## config.mk

```make
export PLATFORM = asap7
export DESIGN_NAME = mole_game_ctrl
export DESIGN_NICKNAME = d
export VERILOG_FILES = /design/src/rtl/mole_pkg.sv /design/src/rtl/mole_hit_eval.sv /design/src/rtl/mole_game_ctrl.sv
export SDC_FILE = /design/constraint.sdc
export NUM_CORES = 1
export LEC_CHECK = 0
export ABC_CLOCK_PERIOD_IN_PS = 1300
export BUFFER_PORTS_ARGS = -buffer_cell BUFx3_ASAP7_75t_R
export CAP_MARGIN = 20
export CORE_MARGIN = 1.5
export CORE_UTILIZATION = 59
export CORNER = BC
export CTS_BUF_LIST = BUFx8_ASAP7_75t_R
export DETAILED_ROUTE_END_ITERATION = 8
export PLACE_DENSITY = 0.87
export SLEW_MARGIN = 15
export SYNTH_ARGS = -nofsm -noshare
export SYNTH_HDL_FRONTEND = slang
export SYNTH_SLANG_ARGS = --single-unit
export TNS_END_PERCENT = 1
```

## constraint.sdc

```tcl
# times in ps, capacitances in fF
create_clock -name clk -period 1300 [get_ports clk]
set_input_delay 260 -clock clk [delete_from_list [all_inputs] [get_ports clk]]
set_output_delay 260 -clock clk [all_outputs]
set_load 10 [all_outputs]
```

## src/rtl/mole_pkg.sv

```systemverilog
`default_nettype none
// ============================================================================
//  Module   : mole_pkg
//  Purpose  : Shared constants, FSM state encoding and helpers for the mole
//             game sequencer and its hit evaluator.
//  Contents : NUM_HOLES, SLOT_W, MOLES_W, state encoding ST_*, slot_up()
//  Revision : 1.0  initial release
// ============================================================================
package mole_pkg;

    localparam int NUM_HOLES = 5;
    localparam int SLOT_W    = 4;
    localparam int MOLES_W   = NUM_HOLES * SLOT_W;

    // Game flow state; the encoding is visible on the state port.
    typedef logic [1:0] state_t;
    localparam state_t ST_IDLE = 2'd0;
    localparam state_t ST_CD   = 2'd1;
    localparam state_t ST_PLAY = 2'd2;
    localparam state_t ST_OVER = 2'd3;

    // A slot holds a mole whenever its nibble is nonzero.
    function automatic logic slot_up(input logic [MOLES_W-1:0] moles, input int idx);
        return |moles[idx*SLOT_W +: SLOT_W];
    endfunction

endpackage
`default_nettype wire

```

## src/rtl/mole_hit_eval.sv

```systemverilog
`default_nettype none
// ============================================================================
//  Module   : mole_hit_eval
//  Purpose  : Combinational classification of player hits into good hits
//             (mole up and not already being killed) and bad hits (empty
//             hole), plus population counts of each.
//  Ports    : hit_i    [4:0]  per-hole press pulses (already gated to PLAY)
//             moles_i  [19:0] mole slots from MOLE
//             pend_i   [4:0]  kill_list issued the previous cycle
//             good_o   [4:0]  hits that score
//             bad_o    [4:0]  hits that count as misses
//             n_good_o [2:0]  popcount(good_o)
//             n_bad_o  [2:0]  popcount(bad_o)
//  Revision : 1.0  initial release
// ============================================================================
module mole_hit_eval
    import mole_pkg::*;
(
    input  logic [NUM_HOLES-1:0] hit_i,
    input  logic [MOLES_W-1:0]   moles_i,
    input  logic [NUM_HOLES-1:0] pend_i,
    output logic [NUM_HOLES-1:0] good_o,
    output logic [NUM_HOLES-1:0] bad_o,
    output logic [2:0]           n_good_o,
    output logic [2:0]           n_bad_o
);

    always_comb begin
        good_o   = '0;
        bad_o    = '0;
        n_good_o = '0;
        n_bad_o  = '0;
        for (int i = 0; i < NUM_HOLES; i++) begin
            // A slot that was killed last cycle may still read nonzero while
            // MOLE retires it; such a hit is neither good nor bad.
            good_o[i] = hit_i[i] & slot_up(moles_i, i) & ~pend_i[i];
            bad_o[i]  = hit_i[i] & ~slot_up(moles_i, i);
        end
        for (int i = 0; i < NUM_HOLES; i++) begin
            n_good_o = n_good_o + {2'b00, good_o[i]};
            n_bad_o  = n_bad_o  + {2'b00, bad_o[i]};
        end
    end

endmodule
`default_nettype wire

```

## src/rtl/mole_game_ctrl.sv

```systemverilog
`default_nettype none
// ============================================================================
//  Module   : mole_game_ctrl
//  Purpose  : Game sequencer in front of MOLE. Runs IDLE/countdown/play/over,
//             pulses mole_start, turns hits into kill_list pulses, scores
//             hits and misses, counts the play timer and raises difficulty
//             on every level-up.
//  Ports    : clk, rst_n (async active-low)
//             btn_start          start pulse
//             hit [4:0]          per-hole press pulses
//             moles [19:0]       mole slots from MOLE
//             mole_start         1-cycle pulse on the first PLAY cycle
//             life_span [31:0]   mole life to MOLE
//             gen_interval[31:0] mole spawn interval to MOLE
//             kill_list [4:0]    kill pulses to MOLE
//             score [SCORE_W-1:0], misses [3:0], level [3:0]
//             time_left [31:0]   play cycles remaining
//             game_over          high in OVER
//             state [1:0]        IDLE=0 CD=1 PLAY=2 OVER=3
//  Revision : 1.0  initial release
// ============================================================================
module mole_game_ctrl
    import mole_pkg::*;
#(
    parameter int unsigned LIFE_INIT  = 100,
    parameter int unsigned LIFE_MIN   = 20,
    parameter int unsigned LIFE_DEC   = 10,
    parameter int unsigned GEN_INIT   = 50,
    parameter int unsigned GEN_MIN    = 10,
    parameter int unsigned GEN_DEC    = 5,
    parameter int unsigned LEVEL_STEP = 8,
    parameter int unsigned MAX_MISS   = 5,
    parameter int unsigned GAME_TICKS = 3000,
    parameter int unsigned CD_TICKS   = 150,
    parameter int          SCORE_W    = 10
)(
    input  logic                 clk,
    input  logic                 rst_n,
    input  logic                 btn_start,
    input  logic [NUM_HOLES-1:0] hit,
    input  logic [MOLES_W-1:0]   moles,
    output logic                 mole_start,
    output logic [31:0]          life_span,
    output logic [31:0]          gen_interval,
    output logic [NUM_HOLES-1:0] kill_list,
    output logic [SCORE_W-1:0]   score,
    output logic [3:0]           misses,
    output logic [3:0]           level,
    output logic [31:0]          time_left,
    output logic                 game_over,
    output logic [1:0]           state
);

    state_t               state_q,     state_d;
    logic [31:0]          cd_cnt_q,    cd_cnt_d;
    logic [31:0]          time_left_q, time_left_d;
    logic [31:0]          life_q,      life_d;
    logic [31:0]          gen_q,       gen_d;
    logic [SCORE_W-1:0]   score_q,     score_d;
    logic [3:0]           misses_q,    misses_d;
    logic [3:0]           level_q,     level_d;
    logic [7:0]           step_q,      step_d;
    logic [NUM_HOLES-1:0] kill_q,      kill_d;
    logic                 start_q,     start_d;
    logic                 over_q,      over_d;

    logic [NUM_HOLES-1:0] w_hit_play;
    logic [NUM_HOLES-1:0] w_good;
    logic [NUM_HOLES-1:0] w_bad;
    logic [2:0]           w_n_good;
    logic [2:0]           w_n_bad;
    logic [SCORE_W:0]     w_score_sum;
    logic [4:0]           w_miss_sum;
    logic [3:0]           w_miss_next;
    logic [8:0]           w_step_sum;
    logic [8:0]           w_step_wrap;
    logic                 w_level_up;
    logic                 w_new_game;

    // Hits outside PLAY never reach the evaluator.
    assign w_hit_play = (state_q == ST_PLAY) ? hit : '0;

    mole_hit_eval u_hit_eval (
        .hit_i    (w_hit_play),
        .moles_i  (moles),
        .pend_i   (kill_q),
        .good_o   (w_good),
        .bad_o    (w_bad),
        .n_good_o (w_n_good),
        .n_bad_o  (w_n_bad)
    );

    // Widened sums so that saturation and level wrap can be detected
    // before anything is truncated.
    assign w_score_sum = {1'b0, score_q} + {{(SCORE_W-2){1'b0}}, w_n_good};
    assign w_miss_sum  = {1'b0, misses_q} + {2'b00, w_n_bad};
    assign w_miss_next = (w_miss_sum >= 5'(MAX_MISS)) ? 4'(MAX_MISS) : w_miss_sum[3:0];
    assign w_step_sum  = {1'b0, step_q} + {6'b0, w_n_good};
    assign w_level_up  = (w_step_sum >= 9'(LEVEL_STEP));
    assign w_step_wrap = w_step_sum - 9'(LEVEL_STEP);
    assign w_new_game  = btn_start & ((state_q == ST_IDLE) | (state_q == ST_OVER));

    always_comb begin
        state_d     = state_q;
        cd_cnt_d    = cd_cnt_q;
        time_left_d = time_left_q;
        life_d      = life_q;
        gen_d       = gen_q;
        score_d     = score_q;
        misses_d    = misses_q;
        level_d     = level_q;
        step_d      = step_q;
        kill_d      = '0;
        start_d     = 1'b0;

        case (state_q)
            ST_CD: begin
                if (cd_cnt_q == 32'd0) begin
                    state_d = ST_PLAY;
                    start_d = 1'b1;
                end else begin
                    cd_cnt_d = cd_cnt_q - 32'd1;
                end
            end
            ST_PLAY: begin
                time_left_d = time_left_q - 32'd1;
                kill_d      = w_good;
                score_d     = w_score_sum[SCORE_W] ? '1 : w_score_sum[SCORE_W-1:0];
                misses_d    = w_miss_next;
                if (w_level_up) begin
                    step_d  = w_step_wrap[7:0];
                    level_d = (level_q == 4'd15) ? level_q : level_q + 4'd1;
                    // Compare first so the floor is reached without wrapping.
                    life_d  = (life_q >= LIFE_MIN + LIFE_DEC) ? life_q - LIFE_DEC : LIFE_MIN;
                    gen_d   = (gen_q  >= GEN_MIN  + GEN_DEC)  ? gen_q  - GEN_DEC  : GEN_MIN;
                end else begin
                    step_d  = w_step_sum[7:0];
                end
                if ((time_left_q == 32'd1) || (w_miss_next == 4'(MAX_MISS))) begin
                    state_d = ST_OVER;
                    kill_d  = '1;      // sweep the board on the way out
                end
            end
            default: ;
        endcase

        if (w_new_game) begin
            state_d     = ST_CD;
            cd_cnt_d    = CD_TICKS - 1;
            time_left_d = GAME_TICKS;
            life_d      = LIFE_INIT;
            gen_d       = GEN_INIT;
            score_d     = '0;
            misses_d    = '0;
            level_d     = '0;
            step_d      = '0;
        end
    end

    assign over_d = (state_d == ST_OVER);

    always_ff @(posedge clk or negedge rst_n) begin
        if (!rst_n) begin
            state_q     <= ST_IDLE;
            cd_cnt_q    <= '0;
            time_left_q <= GAME_TICKS;
            life_q      <= LIFE_INIT;
            gen_q       <= GEN_INIT;
            score_q     <= '0;
            misses_q    <= '0;
            level_q     <= '0;
            step_q      <= '0;
            kill_q      <= '0;
            start_q     <= 1'b0;
            over_q      <= 1'b0;
        end else begin
            state_q     <= state_d;
            cd_cnt_q    <= cd_cnt_d;
            time_left_q <= time_left_d;
            life_q      <= life_d;
            gen_q       <= gen_d;
            score_q     <= score_d;
            misses_q    <= misses_d;
            level_q     <= level_d;
            step_q      <= step_d;
            kill_q      <= kill_d;
            start_q     <= start_d;
            over_q      <= over_d;
        end
    end

    assign state        = state_q;
    assign time_left    = time_left_q;
    assign life_span    = life_q;
    assign gen_interval = gen_q;
    assign score        = score_q;
    assign misses       = misses_q;
    assign level        = level_q;
    assign kill_list    = kill_q;
    assign mole_start   = start_q;
    assign game_over    = over_q;

endmodule
`default_nettype wire

```

# Word level (Yosys, flattened, before mapping)
# Index checks and enable logic that the tools add are counted.
[word_totals]
latch_bits = 0
inputBits = 28
mem_bits_ro = 0
ram_bits = 0
n_memories = 0
elab_cells = 118
ff_bits = 163
[op_classes]
n_addsub = 17
n_mux = 35
shift = 0
bitwise = 27
n_eq_ne = 9
div = 0
multipliers = 0
order_cmp = 4
n_reduce_logical = 14
[op_table]
columns = ["cell", "count"]
rows = [
  ["$mux W32", 13],
  ["$sub A32 B1 Y32 const B", 2],
  ["$eq A32 B1 Y1 const B", 1],
  ["$ge A32 B4 Y1 const B", 1],
  ["$ge A32 B5 Y1 const B", 1],
  ["$logic_not A32 Y1", 1],
  ["$sub A32 B3 Y32 const B", 1],
  ["$sub A32 B4 Y32 const B", 1],
  ["$mux W10", 3],
  ["$mux W4", 7],
  ["$mux W8", 3],
  ["$reduce_or A4 Y1", 5],
  ["$add A3 B1 Y3", 6],
  ["$and A1 B1 Y1", 16],
  ["$mux W5", 3],
  ["$add A10 B3 Y11", 1],
  ["$not A1 Y1", 10],
  ["$add A8 B3 Y9", 1],
  ["$ge A9 B4 Y1 const B", 1],
  ["$sub A8 B4 Y8 const B", 1],
  ["$eq A2 B2 Y1 const B", 3],
  ["$mux W2", 3],
  ["$reduce_bool A2 Y1", 3],
  ["$add A4 B3 Y5", 1],
  ["other kinds (14)", 18],
]

# Depth between registers and ports, before layout
# Gate-level depths: netlist of the first run.
[depth]
word_depth = 16
depth_mapped = 19

# Modules after synthesis
# Synthesis of the first run repeated with hierarchy kept, for this count alone.
[unflattened]
hier_cells = 1026
hier_area_um2 = 139.429
[modules_own_cells]
columns = ["module", "instances", "area_each_um2", "cells_per_inst"]
rows = [
  ["mole_game_ctrl", 1, 136.046, 989],
  ["mole_hit_eval", 1, 3.383, 37],
]

# Worst setup path after synthesis of the first run
# OpenSTA, ideal clock, no wires.
[synth_timing]
path_kind = "input-to-reg"
start = "in moles[1]"
end = "reg kill_q[0] (netlist: kill_list[0])"
stages = 14
slack_ps = 679.4
setup_ps = 14.6
arrival_time_ps = 606.0
n_path_buf = 0
path_cell_list = "OR4x1 OR4x1 INVx1 FAx1 OR5x1 OR3x1 INVx1 AO21x1 XNOR2x2 FAx1 OR4x1 AND4x1 OA21x2 OR2x2"
[synth_via]
elab_chain_len = 14
[synth_lines]
columns = ["item", "line", "rtl"]
rows = [
  ["start: declaration", "mole_game_ctrl.sv:41", "input logic [MOLES_W-1:0] moles,"],
  ["$reduce_or A4 Y1 *", "mole_pkg.sv:24", "return |moles[idx*SLOT_W +: SLOT_W];"],
  ["$not A1 Y1", "mole_hit_eval.sv:37", "bad_o[i] = hit_i[i] & ~slot_up(moles_i, i);"],
  ["$and A1 B1 Y1", "mole_hit_eval.sv:37", ""],
  ["$add A1 B1 Y2", "mole_hit_eval.sv:41", "n_bad_o = n_bad_o + {2'b00, bad_o[i]};"],
  ["$add A3 B1 Y3 (3 in a row)", "mole_hit_eval.sv:41", ""],
  ["$add A4 B3 Y5", "mole_game_ctrl.sv:96", "assign w_miss_sum = {1'b0, misses_q} + {2'b00, w_n_bad};"],
  ["$ge A5 B3 Y1", "mole_game_ctrl.sv:97", "assign w_miss_next = (w_miss_sum >= 5'(MAX_MISS)) ? 4'(MAX_MISS) : w_miss_sum[3:0];"],
  ["$mux W4", "mole_game_ctrl.sv:97", ""],
  ["$eq A4 B3 Y1", "mole_game_ctrl.sv:139", "if ((time_left_q == 32'd1) || (w_miss_next == 4'(MAX_MISS))) begin"],
  ["$logic_or A1 B1 Y1", "mole_game_ctrl.sv:139", ""],
  ["$mux W5 *", "mole_game_ctrl.sv:139", ""],
  ["$mux W5 *", "mole_game_ctrl.sv:116", "case (state_q)"],
  ["via kill_d[0]", "mole_game_ctrl.sv:63", "logic [NUM_HOLES-1:0] kill_q, kill_d;"],
  ["end signal: assignment", "mole_game_ctrl.sv:186", "kill_q <= kill_d;"],
  ["end: declaration", "mole_game_ctrl.sv:63", ""],
]
# Mark *: on every way through the listed nets, which the timed path passes. The rest lies on a longest branch.
# A chain may end at the register's enable or synchronous reset.

# Worst setup path after layout of the first run
[layout_timing]
start = "in moles[17]"
end = "reg life_q[28] (netlist: life_span[28])"
[layout_via]
elab_chain_len = 8
[layout_lines]
columns = ["item", "line", "rtl"]
rows = [
  ["$reduce_or A4 Y1", "mole_pkg.sv:24", ""],
  ["$and A1 B1 Y1 (2 in a row)", "mole_hit_eval.sv:36", "good_o[i] = hit_i[i] & slot_up(moles_i, i) & ~pend_i[i];"],
  ["$add A3 B1 Y3", "mole_hit_eval.sv:40", "n_good_o = n_good_o + {2'b00, good_o[i]};"],
  ["$add A8 B3 Y9", "mole_game_ctrl.sv:98", "assign w_step_sum = {1'b0, step_q} + {6'b0, w_n_good};"],
  ["$ge A9 B4 Y1", "mole_game_ctrl.sv:99", "assign w_level_up = (w_step_sum >= 9'(LEVEL_STEP));"],
  ["$reduce_bool A2 Y1 (no source line)", "--", ""],
  ["$reduce_and A2 Y1 (no source line)", "--", ""],
  ["end signal: assignment", "mole_game_ctrl.sv:180", "life_q <= life_d;"],
  ["end: declaration", "mole_game_ctrl.sv:57", "logic [31:0] life_q, life_d;"],
]
# Every way passes these cells.

==> flow_metrics.py, run 1 <==
metrics = {
    "hold_path": {
        "hold_path.class": "reg2reg",
    },
    "clock_network": {
        "cts_tree": "done",
        "cts_sinks": 161,
        "clk_pin_slew_ps": 12,
        "postCtsHoldBufs": 0,
        "clk_path_buf_depth": 2,
        "cts_resized": 0,
        "postCtsSetupBuffers": 0,
        "cts_made_buffers": 17,
        "clock_latency_ps": 50,
        "clockRootBuffer": "BUFx8",
        "htree_levels": 4,
    },
    "die": {
        "die_h_um": 18.4,
        "die_x_um": 18.4,
        "io-pin-count": 151,
        "fp.dieArea_um2": 340,
        "row_count": 56,
        "coreArea_um2": 233,
        "start_util_pct": 60.4,
    },
    "sta": {
        "hold_ws_ps": 38.0,
        "final_hold_viol_count": 0,
        "finalSetupViolations": 0,
        "max_freq_mhz": 1580,
        "worst_pin_slew_ps": 223,
        "rsz0062_at_grt": "no",
        "setup_tns_ps": 0,
        "timing.final.ws_setup_ps": 668,
        "skew_ps": 4.05,
        "max_slew_margin_pct": 30.3,
        "final_max_slew_viol_count": 0,
        "min_period_ps": 632,
        "fin_crit_sh_pct": 48.6,
    },
    "logic_synthesis": {
        "synth_top_area_cell": "DFFASRHQNx1",
        "syn_avg_cell_area_um2": 0.138,
        "synth_top_area_share_pct": 43.4,
        "synth_warnings": 1,
        "ys_async_sr_fraction_pct": 100,
        "synthDistinctLibCells": 46,
        "syn-instance-count": 1020,
        "mappedNetlistArea_um2": 140,
        "ys.flop_type": "DFFASRHQNx1",
        "ys_seq_area_share_pct": 43.4,
        "yosys-top-cells-area": "DFFASRHQNx1, AO21x1, INVx1, AND3x1, AND4x1",
        "synth-seq-cells": 161,
    },
    "power_and_ir_drop": {
        "total_power_uw": 279,
        "p_seq_share_pct": 43.9,
        "p_sw_uw": 82.8,
        "p_int_uw": 196,
        "p_per_area_nw_per_um2": 1690,
        "p_leak_nw": 102,
        "p_sw_share_pct": 29.7,
        "power_frac_comb_pct": 4.3,
        "irDropWorstVdd_mv": 0.864,
        "pwr-share-clk_pct": 51.8,
    },
    "worst_setup_path": {
        "critPathSlowestCell": "AO31x2",
        "worstSetupStartpointType": "input pin",
        "path_cells": "BUFx3 -> OR4x1 -> AND5x2 -> MAJx2 -> AOI221x1 -> OA211x2 -> FAx1 -> INVx1 -> OA21x2 -> AO21x1 -> AO31x2 -> OA211x2 -> AOI21x1",
        "crit_path_end_kind": "flip-flop",
        "worst-path-max-fanout": 53,
        "cpPeakStageDelay_ps": 66,
        "timing.critical_path.to": "life_span[28]",
        "startpoint": "moles[17]",
        "r2r_end": "life_span[28]",
        "cpMostUsedCell": "OA211x2",
        "reg2regPathDepth": 12,
        "reg2reg_from": "state[1]",
        "cp_num_buf_inv": 2,
        "crit_arrival_ps": 665,
        "cp_top_family": "compound AO/OA/AOI/OAI gates",
        "worstPathRequired_ps": 1333,
        "cp.depth": 13,
        "path_class": "in2reg",
        "rrSetupSlack_ps": 805,
    },
    "route": {
        "antenna_left": 0,
        "first_pass_iters": 4,
        "wl_per_cell_um": 2.08,
        "via_count": 10800,
        "m2Wirelength_mm": 1.03,
        "vias_per_cell": 7.54,
        "drtIter0Drc": 291,
        "dr_wl_m3_mm": 1.47,
        "drc": 0,
        "finalWirelength_mm": 2.99,
        "wl_m4_um": 424,
    },
    "place": {
        "dp.cells": 1402,
        "dpl-instance-area_um2": 161,
        "globalplace.congestion": 0.573,
        "io_buffers": 148,
        "place_hpwl_mm": 2.17,
        "post-place-ws_ps": 627,
    },
    "global_route": {
        "grt_pass1_vias": 9656,
        "grt_start_max_net_pins": 110,
        "overflow": 0,
        "grt_pass1_wl_mm": 4.76,
        "grt_use_total_pct": 10.4,
    },
    "final_layout": {
        "final_area_um2": 165,
        "regArea_um2": 61.0,
        "fin_cells": 1434,
        "nFillCells": 1172,
        "diodes": 0,
        "nets": 1342,
        "syn2layout_area_growth_pct": 17.6,
        "post-route-util_pct": 71.0,
        "drive_gt1_share_pct": 27.7,
        "multi_input_area_um2": 68.7,
    },
    "run_status": {
        "status": "finished clean",
    },
    "flow_run": {
        "max_cap_violations": 0,
    },
}
[cells in the final DEF, fill, tap and decap left out, drive strengths merged, types with 28 or more instances in the layout]
cell type,n
OA21,50
AND4,56
DFFASRHQN,161
INV,182
TIEHI,161
BUF,169
OAI21,31
AND2,55
NAND2,50
AO21,86
NOR2,28
AND3,69
[worst min path at each step]
stage                            to  startpoint  slack [ps]  cells past startpoint
after CTS                 step_q[7]   step_q[7]          37                      1
after global placement    step_q[7]   step_q[7]          37                      1
after global routing       score[1]    score[1]          39                      1
after detailed placement  step_q[7]   step_q[7]          37                      1
final                     step_q[7]   step_q[7]          38                      1
after floorplan           step_q[7]   step_q[7]          35                      1
[state kept, by name, summed over array words and instances, names as in the netlist]
register and cells:
cd_cnt_q 32, level 4, life_span 31, state 2, game_over 1, time_left 32, gen_interval 32, step_q 8
kill_list 5, mole_start 1, score 10, misses 3
[area by class of cell]
type / count / area share, %
Clock inverter: 13 / 0.627
Tap cell: 112 / 1.98
Sequential cell: 161 / 36.9
Multi-Input combinational cell: 647 / 41.6
Timing Repair Buffer: 150 / 7.98
Tie cell: 163 / 4.32
Inverter: 169 / 4.53
Clock buffer: 19 / 2.01
[kinds of logic after synthesis]
family,after synthesis,share of synthesized area [%]
simple gates,353,24.4
compound gates,260,20.6
buf+inv,210,7.57
flops,161,43.4
xor+xnor,25,2.85
fa+ha+maj,9,1.10
other cells,2,0.0623
[per-layer routing]
layer	up-vias	global-route usage [%]	share of wire (%)
M1	3960	-	-
M4	103	3.23	14
M2	5866	25.0	34
M7	-	0	0
M3	890	20.9	49
M6	0	0	0
M5	0	1.91	2.1
[synth_stat cells (11+ instances only)]
cell         count
OA21x2          50
INVx1          167
NAND2x1         50
AND2x2          55
AND5x1          18
BUFx2           36
OR4x1           20
AND4x1          55
OA211x2         15
OAI22x1         12
NOR2x1          28
AO32x1          11
AO21x1          86
AOI21x1         26
OR3x1           26
AND3x1          67
XNOR2x2         21
OAI21x1         31
DFFASRHQNx1    161
OR2x2           16
[power by group through the flow]
stage	Clock, mW	Combinational [mW]	Sequential, mW
floorplan	0	0.00533	0.126
global placement	0	0.0118	0.126
detailed placement	0	0.0119	0.126
CTS	0.145	0.0118	0.123
global route	0.150	0.0130	0.122
finish	0.144	0.0121	0.123
Power figures use the tool's default switching activity.
==> inputs of run 2 (changes only) <==
ABC_CLOCK_PERIOD_IN_PS = 630   (was 1300)
clock period = 630 ps   (was 1300 ps; I/O delays follow)
==> flow_metrics.py, run 2 (synthesis results as in run 1) <==
metrics = {
    "die": {
        "io-pin-count": 151,
        "row_count": 56,
        "start_util_pct": 60.4,
        "die_h_um": 18.4,
        "die_x_um": 18.4,
        "fp.dieArea_um2": 340,
        "coreArea_um2": 233,
    },
    "global_route": {
        "grt_start_max_net_pins": 73,
        "grt_use_total_pct": 10.7,
        "grt_pass1_vias": 9833,
        "grt_pass1_wl_mm": 4.88,
        "overflow": 0,
    },
    "sta": {
        "max_freq_mhz": 2010,
        "timing.final.ws_setup_ps": 131,
        "worst_pin_slew_ps": 159,
        "fin_crit_sh_pct": 79.1,
        "max_slew_margin_pct": 50.5,
        "skew_ps": 4.82,
        "setup_tns_ps": 0,
        "finalSetupViolations": 0,
        "final_max_slew_viol_count": 0,
        "rsz0062_at_grt": "no",
        "final_hold_viol_count": 0,
        "min_period_ps": 499,
    },
    "clock_network": {
        "clk_pin_slew_ps": 13,
        "cts_tree": "done",
        "postCtsHoldBufs": 0,
        "cts_resized": 0,
        "clock_latency_ps": 50,
        "clk_path_buf_depth": 2,
        "cts_made_buffers": 17,
        "cts_sinks": 161,
        "clockRootBuffer": "BUFx8",
        "postCtsSetupBuffers": 0,
        "htree_levels": 4,
    },
    "worst_setup_path": {
        "critPathSlowestCell": "OA211x2",
        "worstPathRequired_ps": 662,
        "crit_path_end_kind": "flip-flop",
        "worst-path-max-fanout": 47,
        "path_cells": "BUFx3 -> OR4x1 -> AND5x2 -> MAJx2 -> AOI221x1 -> OA211x2 -> FAx1 -> INVx1 -> OA21x2 -> AO21x1 -> AO31x2 -> OA211x2 -> AOI21x1",
        "cpMostUsedCell": "OA211x2",
        "worstSetupStartpointType": "input pin",
        "cp_top_family": "compound AO/OA/AOI/OAI gates",
        "cp_num_buf_inv": 2,
        "cpPeakStageDelay_ps": 63,
        "crit_arrival_ps": 531,
        "path_class": "in2reg",
    },
    "power_and_ir_drop": {
        "pwr-share-clk_pct": 52.3,
        "p_sw_share_pct": 29.4,
        "p_leak_nw": 103,
        "p_sw_uw": 172,
        "irDropWorstVdd_mv": 1.68,
        "p_per_area_nw_per_um2": 3520,
        "power_frac_comb_pct": 4.5,
        "p_seq_share_pct": 43.2,
        "p_int_uw": 412,
    },
    "route": {
        "finalWirelength_mm": 3.05,
        "first_pass_iters": 4,
        "drc": 0,
        "drtIter0Drc": 212,
        "vias_per_cell": 7.54,
        "wl_per_cell_um": 2.12,
        "via_count": 10800,
        "antenna_left": 0,
    },
    "final_layout": {
        "drive_gt1_share_pct": 28.0,
        "multi_input_area_um2": 68.7,
        "nets": 1347,
        "diodes": 0,
        "layout_commonest_cell": "INVx1",
        "regArea_um2": 61.0,
        "syn2layout_area_growth_pct": 18.2,
        "nFillCells": 1182,
        "mostFrequentLayoutCells": "INVx1, DFFASRHQNx1, TIEHIx1",
    },
    "place": {
        "globalplace.congestion": 0.578,
        "post-place-ws_ps": 97.0,
        "io_buffers": 148,
        "place_hpwl_mm": 2.21,
    },
    "flow_run": {
        "max_cap_violations": 0,
    },
    "hold_path": {
        "hold_path.class": "reg2reg",
    },
    "run_status": {
        "status": "finished clean",
    },
}
==> run 2: area by class of cell <==
class / count / share of cell area [%]
tie cells: 163 / 4.30
repair buffers: 155 / 8.34
clock inverters: 12 / 0.606
well taps: 112 / 1.97
clock buffers: 20 / 2.11
multi-input cells: 647 / 41.4
flip-flops and latches: 161 / 36.8
inverters: 169 / 4.51
==> run 2: power groups by stage <==
stage / sequential (mW) / clock [mW] / combinational, mW
2_1_floorplan: 0.259 / 0 / 0.0109
3_3_place_gp: 0.259 / 0 / 0.0247
3_5_place_dp: 0.259 / 0 / 0.0248
4_1_cts: 0.253 / 0.307 / 0.0248
5_1_grt: 0.252 / 0.319 / 0.0280
6_report: 0.252 / 0.306 / 0.0261
==> run 2: worst paths after layout <==
kind,cells after the start,endpoint,start,slack (ps)
max,13,life_span[19],moles[17],131
min,1,step_q[7],step_q[7],37
max reg2reg,11,life_span[19],state[0],135
min reg2reg,1,step_q[7],step_q[7],37
max in group asynchronous,3,gen_interval[29],rst_n,425
min in group asynchronous,1,time_left[10],rst_n,83
==> run 2: metal layers <==
metal  vias up  GRT usage, %  wire, µm
M1        3970             -         -
M2        5924          25.2      1040
M3         857          22.2      1530
M4          98          3.24       410
M5           0          1.81        64
M6           0             0         0
M7           -             0         0
==> run 2: stage by stage <==
stage          hold WS (ps)  cells  utilization [%]  instance area [µm²]  total power [mW]
2_1_floorplan          34.9   1181                -                  148             0.270
3_3_place_gp           36.3   1406             69.3                  161             0.284
3_5_place_dp           36.9   1406             69.3                  161             0.284
4_1_cts                37.1   1438             71.2                  166             0.584
5_1_grt                38.4   1439             71.3                  166             0.599
6_report               37.1   1439             71.3                  166             0.584
